==> src/rtl/move_tick_scheduler.sv <==
// move_tick_scheduler: cleans the three board buttons and paces the car game
// FSM. Move ticks are released on frame_start every FRAMES_PER_MOVE frames.
// Ticks are suppressed during a collision, and a clean btnC press produces a
// one-cycle restart pulse.

// Per-button cleaner: a 2-FF synchroniser followed by a stability counter.
// The clean level follows the synced level only after the two have differed
// for DEBOUNCE_CYCLES consecutive cycles. Any agreeing cycle restarts the
// count, so short glitches never reach the clean level.
module mts_btn_clean #(
   parameter int DEBOUNCE_CYCLES = 1_000_000,
   parameter int DB_W            = 20
) (
   input  logic clk,
   input  logic rst,
   input  logic raw_i,
   output logic clean_o
);

   logic            sync1_q, sync2_q;
   logic            clean_q, clean_d;
   logic [DB_W-1:0] cnt_q, cnt_d;

   // Two-stage synchroniser for the asynchronous button level
   always_ff @(posedge clk) begin
      if (rst) begin
         sync1_q <= 1'b0;
         sync2_q <= 1'b0;
      end else begin
         sync1_q <= raw_i;
         sync2_q <= sync1_q;
      end
   end

   // Count consecutive disagreeing cycles and flip the clean level on the last one
   always_comb begin
      clean_d = clean_q;
      cnt_d   = '0;
      if (sync2_q != clean_q) begin
         if (cnt_q == DB_W'(DEBOUNCE_CYCLES - 1)) begin
            clean_d = sync2_q;
            cnt_d   = '0;
         end else begin
            cnt_d = cnt_q + DB_W'(1);
         end
      end
   end

   // Debounce state registers
   always_ff @(posedge clk) begin
      if (rst) begin
         clean_q <= 1'b0;
         cnt_q   <= '0;
      end else begin
         clean_q <= clean_d;
         cnt_q   <= cnt_d;
      end
   end

   assign clean_o = clean_q;

endmodule

module move_tick_scheduler #(
   parameter int DEBOUNCE_CYCLES = 1_000_000,
   parameter int DB_W            = 20,
   parameter int FRAMES_PER_MOVE = 4,
   parameter int FR_W            = 3
) (
   input  logic       clk,
   input  logic       rst,
   input  logic       frame_start,
   input  logic       btnL,
   input  logic       btnR,
   input  logic       btnC,
   input  logic       collide,
   output logic       move_tick,
   output logic       move_left,
   output logic       move_right,
   output logic       restart,
   output logic [1:0] sched_state
);

   localparam int NUM_BTN = 3;
   localparam int BTN_L   = 0;
   localparam int BTN_R   = 1;
   localparam int BTN_C   = 2;

   localparam logic [1:0] ST_RUN      = 2'b00;
   localparam logic [1:0] ST_HOLD     = 2'b01;
   localparam logic [1:0] ST_RESTART  = 2'b10;
   localparam logic [1:0] ST_WAIT_REL = 2'b11;

   logic [NUM_BTN-1:0] raw_btn;
   logic [NUM_BTN-1:0] clean_btn;

   assign raw_btn = {btnC, btnR, btnL};

   // One cleaner per button, all identical
   for (genvar b = 0; b < NUM_BTN; b++) begin : g_btn
      mts_btn_clean #(
         .DEBOUNCE_CYCLES (DEBOUNCE_CYCLES),
         .DB_W            (DB_W)
      ) u_clean (
         .clk     (clk),
         .rst     (rst),
         .raw_i   (raw_btn[b]),
         .clean_o (clean_btn[b])
      );
   end

   logic c_prev_q;
   logic c_rise;

   // Previous clean btnC level, used to find its rising edge
   always_ff @(posedge clk) begin
      if (rst) c_prev_q <= 1'b0;
      else     c_prev_q <= clean_btn[BTN_C];
   end

   assign c_rise = clean_btn[BTN_C] & ~c_prev_q;

   logic [1:0]      state_q, state_d;
   logic [FR_W-1:0] fcnt_q, fcnt_d;
   logic            tick_q, tick_d;
   logic            left_q, left_d;
   logic            right_q, right_d;

   // Scheduler next state. Collide outranks a btnC edge, which outranks frame_start
   always_comb begin
      state_d = state_q;
      fcnt_d  = fcnt_q;
      tick_d  = 1'b0;
      left_d  = 1'b0;
      right_d = 1'b0;
      case (state_q)
         ST_RUN: begin
            if (collide) begin
               state_d = ST_HOLD;
               fcnt_d  = '0;
            end else if (c_rise) begin
               state_d = ST_RESTART;
            end else if (frame_start) begin
               if (fcnt_q == FR_W'(FRAMES_PER_MOVE - 1)) begin
                  tick_d  = 1'b1;
                  // Pressing both buttons cancels the step; the FSM idles on the tick
                  left_d  = clean_btn[BTN_L] & ~clean_btn[BTN_R];
                  right_d = clean_btn[BTN_R] & ~clean_btn[BTN_L];
                  fcnt_d  = '0;
               end else begin
                  fcnt_d = fcnt_q + FR_W'(1);
               end
            end
         end
         ST_HOLD: begin
            fcnt_d = '0;
            if (c_rise) state_d = ST_RESTART;
         end
         ST_RESTART: begin
            fcnt_d  = '0;
            state_d = ST_WAIT_REL;
         end
         ST_WAIT_REL: begin
            fcnt_d = '0;
            if (!clean_btn[BTN_C]) state_d = ST_RUN;
         end
         default: begin
            state_d = ST_RUN;
            fcnt_d  = '0;
         end
      endcase
   end

   // Scheduler state and registered tick outputs. Reset drops any pending pulse
   always_ff @(posedge clk) begin
      if (rst) begin
         state_q <= ST_RUN;
         fcnt_q  <= '0;
         tick_q  <= 1'b0;
         left_q  <= 1'b0;
         right_q <= 1'b0;
      end else begin
         state_q <= state_d;
         fcnt_q  <= fcnt_d;
         tick_q  <= tick_d;
         left_q  <= left_d;
         right_q <= right_d;
      end
   end

   assign move_tick   = tick_q;
   assign move_left   = left_q;
   assign move_right  = right_q;
   assign restart     = (state_q == ST_RESTART);
   assign sched_state = state_q;

endmodule

==> config.mk <==
export PLATFORM = ihp-sg13g2
export DESIGN_NAME = move_tick_scheduler
export DESIGN_NICKNAME = d
export VERILOG_FILES = /design/src/rtl/move_tick_scheduler.sv
export SDC_FILE = /design/constraint.sdc
export NUM_CORES = 1
export LEC_CHECK = 0
export ABC_AREA = 1
export ABC_CLOCK_PERIOD_IN_PS = 1700
export BUFFER_PORTS_ARGS = -buffer_cell sg13g2_buf_2
export CAP_MARGIN = 30
export CORE_ASPECT_RATIO = 0.8
export CORE_MARGIN = 24
export CORE_UTILIZATION = 54
export CTS_CLUSTER_SIZE = 6
export DETAILED_ROUTE_END_ITERATION = 7
export HOLD_SLACK_MARGIN = 0.03
export PLACE_DENSITY = 0.77
export SLEW_MARGIN = 20
export SYNTH_ARGS = -nofsm -noshare
export SYNTH_HDL_FRONTEND = slang
export SYNTH_SLANG_ARGS = --single-unit
export TNS_END_PERCENT = 100
==> constraint.sdc <==
create_clock -name clk -period 1.7 [get_ports clk]
set_input_delay 0.085 -clock clk [delete_from_list [all_inputs] [get_ports clk]]
set_output_delay 0.085 -clock clk [all_outputs]
set_load 0.02 [all_outputs]
==> ihp-sg13g2_excerpts/config.mk <==
# Some lines of ihp-sg13g2/config.mk
# The design's config.mk overrides what is set with ?=.
export DONT_USE_CELLS += \
sg13g2_lgcp_1 \
sg13g2_sighold \
sg13g2_slgcp_1 \
sg13g2_dfrbp_2
export CORE_MARGIN ?= 17.5
export PLACE_DENSITY ?= 0.65
export MIN_ROUTING_LAYER    ?= Metal2
export MAX_ROUTING_LAYER    ?= Metal5
==> ihp-sg13g2_excerpts/tech.lef <==
# Some lines of ihp-sg13g2/lef/sg13g2_tech.lef
LAYER Metal2
  TYPE ROUTING ;
  DIRECTION VERTICAL ;
  PITCH 0.48 ;
  WIDTH 0.20 ;
END Metal2
LAYER Metal3
  TYPE ROUTING ;
  DIRECTION HORIZONTAL ;
  PITCH 0.42 ;
  WIDTH 0.20 ;
END Metal3
LAYER Metal4
  TYPE ROUTING ;
  DIRECTION VERTICAL ;
  PITCH 0.48 ;
  WIDTH 0.20 ;
END Metal4
LAYER Metal5
  TYPE ROUTING ;
  DIRECTION HORIZONTAL ;
  PITCH 0.42 ;
  WIDTH 0.20 ;
END Metal5
# Some lines of ihp-sg13g2/lef/sg13g2_stdcell.lef
SITE CoreSite
  CLASS CORE ;
  SIZE 0.48 BY 3.78 ;
END CoreSite
==> ihp-sg13g2_excerpts/setRC.tcl <==
# Some lines of ihp-sg13g2/setRC.tcl
# Resistance in kohm and capacitance in pF, per um of wire. Final timing uses extracted values instead.
set_layer_rc -layer Metal2 -resistance 2.53519E-03 -capacitance 1.69121E-04
set_layer_rc -layer Metal3 -resistance 1.54329E-03 -capacitance 1.82832E-04
set_layer_rc -layer Metal4 -resistance 6.31424E-04 -capacitance 1.66454E-04
set_layer_rc -layer Metal5 -resistance 6.84051E-04 -capacitance 8.57431E-05
set_wire_rc -signal -resistance 2.07259E-03 -capacitance 1.73072E-04
set_wire_rc -clock -resistance 2.48603E-03 -capacitance 1.44812E-04
==> ihp-sg13g2_excerpts/cells.lib <==
/* Parts of the Liberty data used for synthesis and timing (excerpt, values as in the source).
   Cells: for some kinds of gate, the type with the most total area after synthesis. Some cells of
   the worst setup path after layout are included. Delay tables are given for some arcs of that
   path, cut to the rows and columns near its slews and loads. The other tables are samples, cut to
   their first index points. Other cells, attributes and tables are omitted. */
/* ihp-sg13g2/lib/sg13g2_stdcell_typ_1p20V_25C.lib */
library (sg13g2_stdcell_typ_1p20V_25C) {
  delay_model : table_lookup;
  capacitive_load_unit (1,pf);
  leakage_power_unit : "1pW";
  time_unit : "1ns";
  voltage_unit : "1V";
  input_threshold_pct_fall : 50;
  input_threshold_pct_rise : 50;
  nom_temperature : 25;
  nom_voltage : 1.2;
  output_threshold_pct_fall : 50;
  output_threshold_pct_rise : 50;
  slew_lower_threshold_pct_fall : 20;
  slew_lower_threshold_pct_rise : 20;
  slew_upper_threshold_pct_fall : 80;
  slew_upper_threshold_pct_rise : 80;
  operating_conditions (sg13g2_stdcell_typ_1p20V_25C) {
    process : 1;
    temperature : 25;
    voltage : 1.2;
  }
  power_lut_template (POWER_7x7ds1) {
    variable_1 : input_transition_time;
    variable_2 : total_output_net_capacitance;
  }
  lu_table_template (TIMING_DELAY_7x7ds1) {
    variable_1 : input_net_transition;
    variable_2 : total_output_net_capacitance;
  }
  power_lut_template (passive_POWER_7x1ds1) {
    variable_1 : input_transition_time;
  }
  cell (sg13g2_buf_2) {
    area : 9.072;
    pin (X) {
      direction : "output";
      function : "A";
      max_capacitance : 0.6;
      timing () {
        related_pin : "A";
        timing_sense : positive_unate;
        timing_type : combinational;
        cell_rise (TIMING_DELAY_7x7ds1) {
          index_1 ("0.0966, 0.174, 0.3294");
          index_2 ("0.001, 0.0468");
          values ( \
            "0.0935084, 0.164723", \
            "0.117733, 0.190429", \
            "0.152792, 0.229717" \
          );
        }
      }
    }
    pin (A) {
      direction : "input";
      capacitance : 0.00261926;
    }
  }
  cell (sg13g2_dfrbpq_1) {
    area : 48.9888;
    cell_leakage_power : 510.516;
    pin (Q) {
      direction : "output";
      function : "IQ";
      max_capacitance : 0.3;
      timing () {
        related_pin : "CLK";
        timing_sense : non_unate;
        timing_type : rising_edge;
        cell_rise (TIMING_DELAY_7x7ds1) {
          index_1 ("0.0186, 0.0966, 0.174");
          index_2 ("0.001, 0.0234");
          values ( \
            "0.156312, 0.221556", \
            "0.193883, 0.259702", \
            "0.219552, 0.28525" \
          );
        }
      }
    }
    pin (CLK) {
      direction : "input";
      capacitance : 0.00276968;
      internal_power () {
        rise_power (passive_POWER_7x1ds1) {
          index_1 ("0.0186, 0.0966, 0.174");
          values ( \
            "0.0110468, 0.0106605, 0.0106869" \
          );
        }
      }
    }
    pin (D) {
      direction : "input";
      capacitance : 0.00141962;
    }
    pin (RESET_B) {
      direction : "input";
      capacitance : 0.00508666;
    }
    ff (IQ,IQN) {
      clear : "RESET_B'";
      clocked_on : "CLK";
      next_state : "D";
    }
  }
  cell (sg13g2_inv_1) {
    area : 5.4432;
    cell_leakage_power : 63.0032;
    pin (Y) {
      direction : "output";
      function : "!(A)";
      max_capacitance : 0.3;
    }
    pin (A) {
      direction : "input";
      capacitance : 0.00286745;
    }
  }
  cell (sg13g2_nand3_1) {
    area : 9.072;
    pin (Y) {
      direction : "output";
      function : "!(A*B*C)";
      max_capacitance : 0.3;
      timing () {
        related_pin : "C";
        timing_sense : negative_unate;
        timing_type : combinational;
        cell_fall (TIMING_DELAY_7x7ds1) {
          index_1 ("0.0186, 0.0966, 0.174");
          index_2 ("0.001, 0.0234");
          values ( \
            "0.0571511, 0.192513", \
            "0.0828929, 0.223763", \
            "0.099889, 0.250183" \
          );
        }
      }
    }
    pin (A) {
      direction : "input";
      capacitance : 0.00287977;
    }
    pin (B) {
      direction : "input";
      capacitance : 0.00300949;
    }
    pin (C) {
      direction : "input";
      capacitance : 0.00297917;
    }
  }
  cell (sg13g2_nor2_1) {
    area : 7.2576;
    cell_leakage_power : 82.9235;
    pin (Y) {
      direction : "output";
      function : "!(A+B)";
      max_capacitance : 0.3;
      internal_power () {
        related_pin : "B";
        rise_power (POWER_7x7ds1) {
          index_1 ("0.0186, 0.0966");
          index_2 ("0.001, 0.0234");
          values ( \
            "0.00214703, 0.00254861", \
            "0.00206685, 0.00230515" \
          );
        }
      }
    }
    pin (A) {
      direction : "input";
      capacitance : 0.00304068;
    }
    pin (B) {
      direction : "input";
      capacitance : 0.00291906;
    }
  }
  cell (sg13g2_nor3_2) {
    area : 16.3296;
    pin (Y) {
      direction : "output";
      function : "!(A+B+C)";
      max_capacitance : 0.6;
      timing () {
        related_pin : "B";
        timing_sense : negative_unate;
        timing_type : combinational;
        cell_rise (TIMING_DELAY_7x7ds1) {
          index_1 ("0.0966, 0.174, 0.3294");
          index_2 ("0.001, 0.0468");
          values ( \
            "0.0892436, 0.298488", \
            "0.103805, 0.324675", \
            "0.121817, 0.374676" \
          );
        }
      }
      timing () {
        related_pin : "C";
        timing_sense : negative_unate;
        timing_type : combinational;
        cell_rise (TIMING_DELAY_7x7ds1) {
          index_1 ("0.0186, 0.0966, 0.174");
          index_2 ("0.001, 0.0468");
          values ( \
            "0.0462979, 0.253526", \
            "0.0695274, 0.282839", \
            "0.0837911, 0.313448" \
          );
        }
      }
    }
    pin (A) {
      direction : "input";
      capacitance : 0.00575969;
    }
    pin (B) {
      direction : "input";
      capacitance : 0.0057518;
    }
    pin (C) {
      direction : "input";
      capacitance : 0.00557185;
    }
  }
}
======== Cells and area after synthesis, for the excerpt's cell types ========
instances and area
  cell              number  area (um^2)
  dfrbpq_1          78      3821.1
  nor2_1            75      544.3
  inv_1             63      342.9
  nor3_2            12      196.0
  nand3_1           14      127.0
  other types (18)  149     1353.5
  total             391     6384.8

======== Worst setup path after layout, arc by arc ========
Extracted parasitics: loads include the wires, and delays are computed at the effective capacitance, not at the whole load.
launch
  kind .................................... reg-to-reg
  clock arrival at the launching flip-flop .. 0.3322 ns
arcs
  cell      timing arc  edge in and out  input wire delay (ns)  input slew (ns)  load capacitance (pF)  arc delay (ns)
  dfrbpq_1  CLK to Q    rise to rise     0.0000                 0.0333           0.0104                 0.1908
  nand2_2   B to Y      rise to fall     0.0001                 0.0516           0.0129                 0.0709
  nor3_2    C to Y      fall to rise     0.0001                 0.0521           0.0160                 0.1248
  nand4_1   A to Y      rise to fall     0.0002                 0.1333           0.0133                 0.1978
  nor3_2    B to Y      fall to rise     0.0002                 0.1843           0.0104                 0.1506
  nand3_1   C to Y      rise to fall     0.0001                 0.1135           0.0148                 0.1744
  nor3_2    C to Y      fall to rise     0.0002                 0.1441           0.0096                 0.1204
  nand3_1   C to Y      rise to fall     0.0002                 0.1101           0.0165                 0.1842
  nor3_2    B to Y      fall to rise     0.0003                 0.1579           0.0154                 0.1696
  buf_2     A to X      rise to rise     0.0001                 0.1382           0.0089                 0.1189
  nand3_1   A to Y      rise to fall     0.0001                 0.0344           0.0033                 0.0634
  nand2_1   A to Y      fall to rise     0.0000                 0.0584           0.0044                 0.0448
  nor2b_1   A to Y      rise to fall     0.0000                 0.0421           0.0021                 0.0312
at the end point
  arrival ................................. 1.9755 ns
  required time ........................... 1.9223 ns
  setup slack ............................. -0.0532 ns

==> flow_summary.json <==
{
  "rsz0062_at_grt": "yes",
  "final.setup_skew_ns": 0.00339,
  "p_per_area_nw_per_um2": 474,
  "n_tap_cell": 0,
  "place_ws_ns": -0.0264,
  "drive_above_1_share_pct": 11.8,
  "dieArea_um2": 24600,
  "slew_headroom_pct": 88.4,
  "hold_class": "in -> reg",
  "drv_fanout": 1,
  "fin_util_pct": 68.7,
  "dpl-instance-area_um2": 7150,
  "root_buffer": "buf_4",
  "crit_required_ns": 1.92,
  "worst_r2r_path_depth": 12,
  "vdd_drop_max_v": 0.00919,
  "design_area_um2": 7880,
  "grt_pass1_wl_um": 14800,
  "finalHoldViolations": 0,
  "cts_tree": "done",
  "fin_crit_sh_pct": 103,
  "tightest_slew_ns": 0.291,
  "drc": 0,
  "crit_path_start_kind": "register",
  "wirelength_um": 9210,
  "setup_slack_ns": -0.0532,
  "portBuffers": 12,
  "grt-ovfl-total": 0,
  "die_width_um": 170,
  "crit_slowest_cell": "nand4_1",
  "rr_startpoint": "g_btn[0].u_clean.cnt_q[1]",
  "holdPathEnd": "g_btn[1].u_clean.sync1_q",
  "critPathMaxStageDelay_ns": 0.20,
  "r2r_setup_slack_ns": -0.05,
  "grt_pass1_vias": 2720,
  "holdPathStages": 3,
  "cp_common_cell": "nor3_2",
  "fill_cells": 539,
  "ys_types": 23,
  "p_leak_nw": 263,
  "critPathKind": "reg -> reg",
  "core_um2": 11500,
  "drt-pass1-iter-count": 4,
  "ant_nets": 0,
  "fin_nets": 550,
  "track_usage_pct": 5.11,
  "finalWeightedCongestion": 0.479,
  "hold_start": "btnR",
  "drv_cap": 0,
  "status": "finished, violations left",
  "first_iter_violations": 166,
  "syn_avg_cell_area_um2": 16.3,
  "synth_seq_area_share_pct": 59.8,
  "ys_ff_latch": 78,
  "fmaxAchievable_ghz": 0.570,
  "cts_buffers": 17,
  "yosysWarnings": 1,
  "clockBufferDepth": 2,
  "via_per_inst": 5.10,
  "clk_latency_ns": 0.33,
  "synthCells": 391,
  "violations": "fanout limit, setup timing",
  "clkSinkCount": 78,
  "drv_slew": 0,
  "cp_max_fo": 4,
  "hpwlAfterDp_um": 6620,
  "reg2reg_to": "g_btn[0].u_clean.cnt_q[19]",
  "cp.arrival_ns": 1.98,
  "antenna_found_initial": 0,
  "pin_count": 13,
  "num_vias": 2770,
  "path_cells": "nand2_2 -> nor3_2 -> nand4_1 -> nor3_2 -> nand3_1 -> nor3_2 -> nand3_1 -> nor3_2 -> buf_2 -> nand3_1 -> nand2_1 -> nor2b_1",
  "htreeDepth": 4,
  "area_growth_pct": 23.4,
  "cp-end-kind": "register",
  "diodes": 0,
  "finalSetupViolations": 5,
  "initial_utilization_pct": 55.6,
  "cts.reportedPaths.clkPinSlew_ns": 0.03,
  "wl_per_cell_um": 17.0,
  "syn_area_um2": 6380,
  "fp-row-count": 25,
  "fp.dieH_um": 145,
  "grt_max_degree": 17,
  "period_minus_slack_ns": 1.75
}
## cell usage after synthesis
cell / count / area share (%)
nor4_1: 4 / 0.68
nor2b_2: 1 / 0.20
and2_1: 5 / 0.71
nand2_1: 25 / 2.8
nor3_2: 12 / 3.1
nor3_1: 50 / 7.1
tiehi: 1 / 0.11
nand4_1: 6 / 1.0
nand2_2: 4 / 0.68
and3_1: 1 / 0.20
inv_1: 63 / 5.4
nand3_1: 14 / 2.0
nor2_1: 75 / 8.5
a21oi_1: 10 / 1.4
a21o_1: 1 / 0.20
or4_1: 3 / 0.68
buf_1: 4 / 0.45
dfrbpq_1: 78 / 60
a22oi_1: 1 / 0.17
o21ai_1: 14 / 2.0
nand2b_1: 4 / 0.57
nor2b_1: 14 / 2.0
nor2_2: 1 / 0.17
## final cells by class
cell class | count | area (µm²) | area share [%]
clock buffers | 17 | 392 | 4.97
inverters | 63 | 345 | 4.37
flip-flops and latches | 78 | 3830 | 48.6
clock inverters | 2 | 10.9 | 0.138
multi-input cells | 245 | 2210 | 28.0
repair buffers | 60 | 526 | 6.68
tie cells | 78 | 566 | 7.18
## critical path: cells and delay by family (launching register included)
kind | cells | cell delay (ns)
buffers and inverters | 1 | 0.12
DFF | 1 | 0.19
and+or+nand+nor | 11 | 1.31
## metal layers
layer / global-route usage, % / up-vias / wire (µm)
Metal1: - / 1552 / -
Metal2: 12.8 / 1169 / 5240
Metal3: 8.16 / 49 / 3770
Metal4: 0 / 0 / 201
Metal5: 0 / - / 0
## layout by cell type (no fill, tap or decap), drive strengths merged, types with 5 or more instances in the layout
cell type and n:
nand4 6, nor2 76, nor3 62, dfrbpq 78
buf 71, a21oi 10, nor2b 15, inv 65
nand2 29, nand3 14, o21ai 14, tiehi 78
and2 5, dlygate4sd3 6
## state kept, by name, indices dropped and copies added, names as in the netlist
signal / cells
c_prev_q: 1
g_btn.u_clean.cnt_q: 60
g_btn.u_clean.sync1_q: 3
move_tick: 1
move_right: 1
g_btn.u_clean.clean_o: 3
g_btn.u_clean.sync2_q: 3
move_left: 1
fcnt_q: 3
sched_state: 2
## through the flow
| step | instances | total power [W] | hold WS (ns) | TNS (ns) |
|---|---|---|---|---|
| after floorplan | 468 | 0.00256 | 0.175 | 0 |
| after global placement | 492 | 0.00258 | 0.238 | 0 |
| after detailed placement | 492 | 0.00258 | 0.240 | -0.0264 |
| after CTS | 519 | 0.00376 | 0.265 | 0 |
| after global routing | 543 | 0.00384 | 0.262 | -1.13 |
| final | 543 | 0.00373 | 0.276 | -0.183 |
## repair_timing
action / CTS / global route
pin swaps: 1 / 18
endpoints found under the hold margin: 8 / 0
endpoints found under the setup margin: 2 / 14
resized for setup: 0 / 15
setup buffers: 2 / 24
hold buffers: 6 / 0
## report_power, final
group          total [W]  switching, W  internal [W]
logic          0.0000671     0.0000444     0.0000227
registers        0.00250    0.00000470       0.00250
clock network    0.00117      0.000455      0.000712
## worst max path at each step
stage	cells past startpoint	startpoint	to	slack, ns
finish	12	g_btn[0].u_clean.cnt_q[1]	g_btn[0].u_clean.cnt_q[19]	-0.05
global route	11	g_btn[0].u_clean.cnt_q[1]	g_btn[0].u_clean.cnt_q[18]	-0.17
CTS	11	g_btn[0].u_clean.cnt_q[0]	g_btn[0].u_clean.cnt_q[19]	0.02
detailed placement	11	g_btn[0].u_clean.cnt_q[0]	g_btn[0].u_clean.cnt_q[19]	-0.03
global placement	11	g_btn[2].u_clean.cnt_q[0]	g_btn[2].u_clean.cnt_q[18]	0.11
floorplan	11	g_btn[2].u_clean.cnt_q[0]	g_btn[2].u_clean.cnt_q[18]	0.14
## kinds of logic (layout without fill, tap and decap cells)
logic type / after synthesis / in the layout / share of synthesized area, %
buffers and inverters: 67 / 142 / 5.83
other: 1 / 78 / 0.114
and+or+nand+nor: 219 / 219 / 30.4
DFF: 78 / 78 / 59.8
AOI/OAI and AO/OA: 26 / 26 / 3.78
(Power assumes the default switching activity.)
